--- src/rtl/ras_ctrl.sv ---
// Fetch-stage return-address-stack driver: predecodes JAL/JALR, drives ras push/pop and
// turns a popped address into a held fetch redirect under a valid/ready handshake.
module ras_ctrl #(
  parameter int USE_X5 = 1,
  parameter int CNT_W  = 16
) (
  input  logic             clk,
  input  logic             rst,
  input  logic             if_valid,
  output logic             if_ready,
  input  logic [31:0]      if_pc,
  input  logic [31:0]      if_instr,
  input  logic             flush,
  output logic             ras_push,
  output logic             ras_pop,
  output logic [31:0]      ras_wdata,
  input  logic [31:0]      ras_rdata,
  input  logic             ras_valid,
  input  logic             ras_empty,
  input  logic             ras_full,
  output logic             redir_valid,
  output logic [31:0]      redir_pc,
  input  logic             redir_ready,
  output logic [CNT_W-1:0] ret_pred_cnt,
  output logic [CNT_W-1:0] ret_miss_cnt
);
  localparam logic [1:0] S_IDLE  = 2'd0;
  localparam logic [1:0] S_PUSH2 = 2'd1;
  localparam logic [1:0] S_REDIR = 2'd2;

  logic [1:0]  state;
  logic [31:0] push_addr;

  logic [6:0]  opcode;
  logic [4:0]  rd, rs1;
  logic [2:0]  funct3;
  logic        link_rd, link_rs1, is_jal, is_jalr;
  logic        dec_push, dec_pop, dec_ptp;
  logic        accept, push2, pop_hit, pop_miss, take;
  logic [31:0] ret_addr;
  logic        unused_in;

  function automatic logic is_link(input logic [4:0] r);
    return (r == 5'd1) || ((USE_X5 != 0) && (r == 5'd5));
  endfunction

  assign opcode   = if_instr[6:0];
  assign rd       = if_instr[11:7];
  assign funct3   = if_instr[14:12];
  assign rs1      = if_instr[19:15];
  assign link_rd  = is_link(rd);
  assign link_rs1 = is_link(rs1);
  assign is_jal   = (opcode == 7'b1101111);
  assign is_jalr  = (opcode == 7'b1100111) && (funct3 == 3'b000);

  // rd==rs1 with both links is a plain call; differing links make a coroutine swap
  assign dec_push = (is_jal & link_rd) | (is_jalr & link_rd & (~link_rs1 | (rd == rs1)));
  assign dec_pop  = is_jalr & link_rs1 & (~link_rd | (rd != rs1));
  assign dec_ptp  = is_jalr & link_rd & link_rs1 & (rd != rs1);

  assign ret_addr  = if_pc + 32'd4;
  assign if_ready  = (state == S_IDLE) & ~flush;
  assign accept    = if_valid & if_ready;
  assign push2     = (state == S_PUSH2) & ~flush;
  assign ras_push  = (accept & dec_push) | push2;
  assign ras_pop   = accept & dec_pop;
  assign ras_wdata = push2 ? push_addr : ((accept & dec_push) ? ret_addr : 32'd0);
  assign pop_hit   = ras_pop & ras_valid;
  assign pop_miss  = ras_pop & ~ras_valid & ras_empty;
  assign take      = redir_valid & redir_ready;

  // The ras discards pushes when full, so the full flag never stalls fetch.
  assign unused_in = ^{ras_full, if_instr[31:20]};

  always_ff @(posedge clk or negedge rst) begin
    if (!rst) begin
      state       <= S_IDLE;
      redir_valid <= 1'b0;
      redir_pc    <= 32'd0;
      push_addr   <= 32'd0;
    end else if (flush) begin
      state       <= S_IDLE;
      redir_valid <= 1'b0;
    end else begin
      case (state)
        S_IDLE: begin
          if (pop_hit) begin
            redir_valid <= 1'b1;
            redir_pc    <= ras_rdata & ~32'd1;
          end
          if (accept & dec_ptp) begin
            push_addr <= ret_addr;
            state     <= S_PUSH2;
          end else if (pop_hit) begin
            state <= S_REDIR;
          end
        end
        S_PUSH2: begin
          if (take) begin
            redir_valid <= 1'b0;
            state       <= S_IDLE;
          end else begin
            state <= redir_valid ? S_REDIR : S_IDLE;
          end
        end
        S_REDIR: begin
          if (take) begin
            redir_valid <= 1'b0;
            state       <= S_IDLE;
          end
        end
        default: state <= S_IDLE;
      endcase
    end
  end

  // Statistics saturate rather than wrap so long runs stay meaningful.
  always_ff @(posedge clk or negedge rst) begin
    if (!rst) begin
      ret_pred_cnt <= '0;
      ret_miss_cnt <= '0;
    end else begin
      if (pop_hit && (ret_pred_cnt != {CNT_W{1'b1}}))
        ret_pred_cnt <= ret_pred_cnt + 1'b1;
      if (pop_miss && (ret_miss_cnt != {CNT_W{1'b1}}))
        ret_miss_cnt <= ret_miss_cnt + 1'b1;
    end
  end
endmodule
--- config.mk ---
export PLATFORM = ihp-sg13g2
export DESIGN_NAME = ras_ctrl
export DESIGN_NICKNAME = d
export VERILOG_FILES = /design/src/rtl/ras_ctrl.sv
export SDC_FILE = /design/constraint.sdc
export NUM_CORES = 1
export LEC_CHECK = 0
export ABC_AREA = 1
export ABC_CLOCK_PERIOD_IN_PS = 4400
export BUFFER_PORTS_ARGS = -buffer_cell sg13g2_buf_1
export CORE_MARGIN = 24
export CORE_UTILIZATION = 40
export CTS_CLUSTER_SIZE = 8
export DETAILED_ROUTE_END_ITERATION = 7
export GPL_TIMING_DRIVEN = 0
export HOLD_SLACK_MARGIN = 0.06
export MAX_ROUTING_LAYER = Metal4
export PLACE_DENSITY_LB_ADDON = 0.08
export SKIP_LAST_GASP = 1
export SLEW_MARGIN = 20
export SYNTH_ARGS = -nofsm -noshare
export SYNTH_HDL_FRONTEND = slang
export SYNTH_SLANG_ARGS = --single-unit
--- constraint.sdc ---
create_clock -name clk -period 4.4 [get_ports clk]
set_input_delay 0.88 -clock clk [delete_from_list [all_inputs] [get_ports clk]]
set_output_delay 0.88 -clock clk [all_outputs]
set_load 0.05 [all_outputs]
==> results of run 1 <==
sequential cells by signal (all words and copies together), names as in the netlist:
name and cells:
ret_miss_cnt 16, redir_pc 31, push_addr 32, ret_pred_cnt 16
state 2, redir_valid 1
layer usage:
layer / part of all wire / GRT usage
Metal4: 0.0031 / 0
Metal3: 0.49 / 0.128
Metal2: 0.50 / 0.169
Metal5: 0 / -
final cells by class:
cell class / count / area [um2]
Fill cell: 1283 / 10700
Sequential cell: 98 / 4800
Multi-Input combinational cell: 376 / 3780
Timing Repair Buffer: 220 / 1600
Clock buffer: 17 / 749
Inverter: 43 / 236
Buffer: 22 / 183
Clock inverter: 14 / 76.2
Tie cell: 1 / 7.26
stage by stage:
step	instances	hold slack, ps
after floorplan	540	268
after global placement	728	275
after detailed placement	760	277
after CTS	791	287
after global routing	791	298
final	791	282
cells in the final DEF, fill, tap and decap left out, types with 6 or more instances in the layout:
cell type	count
buf_1	238
nand2_1	113
dfrbpq_1	98
o21ai_1	60
inv_1	56
nor2_1	34
xnor2_1	33
mux2_1	31
nand3_1	19
buf_16	16
nor2b_1	13
xor2_1	13
a21oi_1	13
nor3_1	8
nand2b_1	6
power by group through the flow:
| stage | clock [mW] | combinational (mW) | sequential, mW |
|---|---|---|---|
| 2_1_floorplan | 0 | 0.0204 | 1.21 |
| 3_3_place_gp | 0 | 0.0561 | 1.22 |
| 3_5_place_dp | 0 | 0.0621 | 1.21 |
| 4_1_cts | 0.848 | 0.0624 | 1.20 |
| 5_1_grt | 0.883 | 0.0689 | 1.20 |
| 6_report | 0.833 | 0.0620 | 1.20 |
logic make-up (layout without fill, tap and decap cells):
logic type | Yosys count | count (layout) | synth area share
AO/OA/AOI/OAI | 80 | 80 | 0.0832
XOR/XNOR | 46 | 46 | 0.0741
buffers and inverters | 65 | 316 | 0.0465
flip-flops | 98 | 98 | 0.533
multiplexers | 31 | 31 | 0.0625
other | 1 | 1 | 0.000806
AND/OR/NAND/NOR | 219 | 219 | 0.200
final timing paths:
kind / from / end / slack (ps) / cells after the start
worst min register to register: ret_pred_cnt[11] / ret_pred_cnt[11] / 280 / 1
worst max-delay path: if_pc[2] / ras_wdata[28] / 540 / 16
worst min-delay path: ret_pred_cnt[11] / ret_pred_cnt[11] / 280 / 1
min in group asynchronous: rst / ret_miss_cnt[15] / 940 / 2
worst max register to register: ret_miss_cnt[0] / ret_miss_cnt[2] / 2440 / 17
max in group asynchronous: rst / redir_pc[17] / 2720 / 5
worst reg2reg max path, delay by kind of cell (launching register included):
kind,cells,stage delay (ps)
and+or+nand+nor,15,1380
DFF,1,220
AOI/OAI and AO/OA,1,150
xor gates and xnor gates,1,90
==> key figures, run 1 <==
STA
  • Final Skew: 3.97 ps
  • RSZ-0062 raised after global routing: false
  • Sum Neg Setup Slack: 0 ps
  • Post-route clock period utilization: 0.878
  • Setup ws final: 539 ps
  • Worst-margin pin slew: 314 ps
  • Max Fclk: 0.259 GHz
  • Final setup vio count: 0
  • Minimum clock period: 3860 ps
  • Fin. max-slew vios: 0
  • Final hold viol count: 0
  • Max-fanout violation count: 1
  • Rel. slew slack: 0.875

Worst setup path
  • Slowest CP cell: nand4_1
  • CP max FO: 5
  • CP peak stage delay: 230 ps
  • Cell family with most CP delay: simple AND/OR/NAND/NOR gates
  • Required @ worst endpoint: 3520 ps
  • Crit path launch type: primary input
  • Buffer and inverter count on the worst path: 4
  • Crit path kind: in -> out
  • Critical-path cell list: buf_1, nand2_2, nor3_2, nand4_1, nor3_2, nand4_1, buf_4, nor3_2, nand3_1, buf_4, nor2_2, nand3_1, nand2_2, nand3_1, nand2_1, buf_1
  • Worst setup EP type: primary output
  • Crit path DAT: 2980 ps

Detailed routing
  • Metal4 Wirelength: 66 um
  • Metal2 WL: 10.8 mm
  • Final wirelength: 21.5 mm
  • DRC: 0
  • Vias post-DR: 4318
  • Antenna viol nets, final: 0
  • Metal3 routed WL: 10.6 mm
  • Routed length per placed instance: 27.2 um
  • Initial drt markers: 187
  • Vias per cell: 5.46
  • Drt pass-1 iters: 4

Logic synthesis
  • Syn Area/Cell: 16.7 um2
  • Cell with the most instances after synthesis: nand2_1
  • Largest area contributor in the netlist: dfrbpq_1
  • Synthesized Nets: 644
  • Sequential fraction of the synthesis area: 0.533
  • Distinct cells, synth: 35
  • Synth area leaders: dfrbpq_1 53%, nand2_1 9.1%, mux2_1 6.2%
  • Ys Warns: 1
  • Post-synthesis register bit count: 98
  • Post-Syn Area: 9000 um2
  • Post-Syn Instances: 540
  • Primary FF master, synth: dfrbpq_1
  • Most frequent cells after synthesis: 113 x nand2_1, 98 x dfrbpq_1, 60 x o21ai_1
  • Top cell type's share of synthesized area: 0.533

Finish
  • Diode count: 0
  • Share of cells above drive strength 1: 0.0417
  • Area delta synth->final: 26.9%
  • Fin util: 0.518
  • # nets final: 883
  • Final Cell Area: 11400 um2

Placement
  • DP HPWL: 17.9 mm
  • Pre-CTS WS: 521 ps
  • GPL Wtd Cong: 0.743
  • Port buffer count: 188
  • Dpl cell area: 10600 um2

Power and ir drop
  • Psw: 317 uW
  • Worst vdd ir: 2.86 mV
  • Final Total Pwr: 2.09 mW
  • Share of total power in sequential cells: 0.572
  • Power share of the combinational group: 0.030
  • Clock Power Share: 0.398
  • Leakage: 722 nW
  • Switching Fraction: 0.152
  • Internal Power: 1.78 mW
  • Power density of the placed cells: 183 nW/um2

Clock network
  • Setup bufs post-CTS: 0
  • CTS tree: done
  • Num CTS Buffers: 17
  • Reg clk slew, reported paths: 30 ps
  • Buffer depth of the longest clock path: 2
  • # resized after CTS: 0
  • Cts hold-fix bufs: 0
  • Clock tree sinks: 98
  • Worst-skew pair later-pin latency: 300 ps
  • CTS HTree Levels: 4
  • CTS root buf: buf_8

Global route
  • GR Util All Layers: 0.102
  • Global-route wire length before repair: 32.3 mm
  • Initial antenna violation count: 0
  • Vias in the first global route: 4662
  • Gr ovfl total: 0
  • Largest net degree at the start of global routing: 17

Floorplanning
  • # Taps: 0
  • Die area: 39200 um2
  • Chip Height: 198 um
  • Rows: 39
  • Die width: 198 um
  • Initial Util: 0.408
  • # IOs: 204
  • Core Area: 22100 um2

Run
  • Max-Cap Viols: 0

Status
  • Status: complete, but fails checks
  • Failing checks: max-fanout violations

Min path
  • Min-delay worst type: reg -> reg
Note: power is estimated with default switching activity, not from simulation.
==> run 2: changes to the inputs <==
--- a/config.mk
+++ b/config.mk
@@ -9,7 +9,7 @@
 export ABC_CLOCK_PERIOD_IN_PS = 4400
 export BUFFER_PORTS_ARGS = -buffer_cell sg13g2_buf_1
 export CORE_MARGIN = 24
-export CORE_UTILIZATION = 40
+export CORE_UTILIZATION = 55
 export CTS_CLUSTER_SIZE = 8
 export DETAILED_ROUTE_END_ITERATION = 7
 export GPL_TIMING_DRIVEN = 0
==> run 2 against run 1 <==
The flow still finishes with violations (max-fanout violations). Critical path depth unchanged. Utilization up 18 points. Sequential power about the same. Wire length down 4.0%. Die area down 21%. Flip-flop and latch count unchanged. Non-clock buffer count up 1. Final area down 3.1%. Combinational power about the same. Register-to-register slack worse by 40 ps. Maximum frequency down 0.78%. First-iteration DRC count up 10%. Critical path type unchanged. Critical endpoint unchanged. Largest power group unchanged.
==> key figures, run 2 (synthesis results as in run 1) <==
Status
  • Status: complete, but fails checks
  • Failing checks: max-fanout violations

Floorplanning
  • Chip Height: 176 um
  • # IOs: 204
  • # Taps: 0
  • Rows: 33
  • Die area: 31000 um2
  • Die width: 176 um
  • Initial Util: 0.565
  • Core Area: 15900 um2

Detailed routing
  • Metal3 routed WL: 9.86 mm
  • Vias post-DR: 4375
  • Routed length per placed instance: 26.1 um
  • Antenna viol nets, final: 0
  • Drt pass-1 iters: 4
  • Initial drt markers: 206
  • Vias per cell: 5.52
  • Metal4 Wirelength: 428 um
  • Metal2 WL: 10.4 mm
  • Top layer in use: Metal4
  • Final wirelength: 20.7 mm
  • DRC: 0

Clock network
  • # resized after CTS: 0
  • CTS HTree Levels: 4
  • CTS tree: done
  • Buffer depth of the longest clock path: 2
  • Worst-skew pair later-pin latency: 330 ps
  • Cts hold-fix bufs: 0
  • Reg clk slew, reported paths: 40 ps
  • Setup bufs post-CTS: 0
  • CTS root buf: buf_4
  • Num CTS Buffers: 17
  • Clock tree sinks: 98

Min path
  • HP Start: ret_miss_cnt[8]
  • Min-delay worst type: reg -> reg

Global route
  • Global-route wire length before repair: 31.4 mm
  • Gr ovfl total: 0
  • GR Util All Layers: 0.125
  • Initial antenna violation count: 0
  • Vias in the first global route: 4681
  • Largest net degree at the start of global routing: 17

STA
  • Fin. max-slew vios: 0
  • Minimum clock period: 3890 ps
  • Final setup vio count: 0
  • Worst-margin pin slew: 323 ps
  • WHS: 288 ps
  • Rel. slew slack: 0.871
  • Sum Neg Setup Slack: 0 ps
  • Max-fanout violation count: 1
  • RSZ-0062 raised after global routing: false
  • Final Skew: 3.91 ps
  • Max Fclk: 0.257 GHz
  • Final hold viol count: 0
  • Post-route clock period utilization: 0.884

Finish
  • Final Cell Area: 11100 um2
  • Most flops, register: push_addr
  • Diode count: 0
  • # nets final: 884
  • Share of cells above drive strength 1: 0.0417
  • Commonest non-fill, non-tap cell in the layout: buf_1
  • Area delta synth->final: 23.0%
  • Largest regs: push_addr x32, redir_pc x31
  • Footprint of the multi-input gates: 3780 um2
  • Register area: 4800 um2
  • # fillers: 773
  • Max FFs per register: 32
  • Most frequent cells in the layout: 239 x buf_1, 113 x nand2_1, 98 x dfrbpq_1, 60 x o21ai_1, 56 x inv_1
  • Final non-filler cell total: 792

Power and ir drop
  • Worst vdd ir: 2.34 mV
  • Leakage: 359 nW
  • Power density of the placed cells: 160 nW/um2

Worst setup path
  • R2R depth: 17
  • Worst setup EP type: primary output
  • Cell family with most CP delay: simple AND/OR/NAND/NOR gates
  • Crit path launch type: primary input
  • Buffer and inverter count on the worst path: 4
  • CP peak stage delay: 240 ps
  • Critical path depth: 16
  • CP max FO: 5
  • Launching point of the worst reg2reg path: ret_pred_cnt[0]
  • Crit path kind: in -> out
  • Slowest CP cell: nand4_1
  • Crit path from: if_pc[2]
  • Crit path capture: ras_wdata[28]
  • Required @ worst endpoint: 3520 ps
  • FF-to-FF End: ret_pred_cnt[2]
  • Critical-path cell list: buf_1, nand2_2, nor3_2, nand4_1, nor3_2, nand4_1, buf_4, nor3_2, nand3_1, buf_4, nor2_2, nand3_1, nand2_2, nand3_1, nand2_1, buf_1
  • Crit path DAT: 3010 ps
  • Reg-to-reg slack, setup: 2400 ps

Placement
  • GPL Wtd Cong: 0.728
  • Port buffer count: 188
  • DP HPWL: 17.3 mm
  • Inst Count DP: 761
  • Dpl cell area: 10600 um2

Run
  • Max-Cap Viols: 0
[run 2: changes by cell type in the layout (fill, tap and decap cells not counted), sizes merged]
cell and delta:
buf +1
[run 2: per-layer routing]
metal   global-route usage  vias up
Metal1                   -     2322
Metal2               0.217     1984
Metal3               0.150       69
Metal4                   0        0
Metal5                   -        -
[run 2: layout make-up]
cell class,count,area share
Inverter,43,0.0213
Buffer,22,0.0165
Sequential cell,98,0.433
Multi-Input combinational cell,376,0.341
Tie cell,1,0.000655
Clock buffer,17,0.0354
Timing Repair Buffer,221,0.145
Clock inverter,14,0.00688
[run 2: worst min path at each step]
stage               cells past startpoint              end  slack, ps
detailed placement                      1  ret_miss_cnt[8]        280
finish                                  1  ret_miss_cnt[8]        290
global placement                        1  ret_miss_cnt[6]        270
global route                            1  ret_pred_cnt[9]        300
floorplan                               2    push_addr[22]        270
CTS                                     1  ret_miss_cnt[8]        290
[run 2: worst register-to-register path, stage by stage, from the launching register on]
cell,delay (ps)
dfrbpq_1,230
nand3_1,130
nor2b_1,100
nand2_1,80
nor2b_1,90
nand2_1,80
nor2b_1,90
nand2_1,80
nor2b_1,100
nand2_1,80
nor2b_1,90
nand2_1,110
nor2b_2,110
nand2_1,90
o21ai_1,100
buf_2,140
nor2_1,70
xor2_1,100
[run 2: where the power goes]
| group | total [mW] | switching, mW | internal, mW |
|---|---|---|---|
| sequential | 1.20 | 0.0000394 | 1.20 |
| clock | 0.512 | 0.228 | 0.284 |
| combinational | 0.0617 | 0.0383 | 0.0234 |
| total | 1.77 | 0.267 | 1.50 |
[run 2: stage by stage]
step                      setup WS, ps  power (mW)   util
after floorplan                    883        1.23      -
after global placement             613        1.27  0.651
after detailed placement           497        1.27  0.666
after CTS                          493        1.78  0.695
after global routing               231        1.82  0.695
final                              509        1.77  0.695
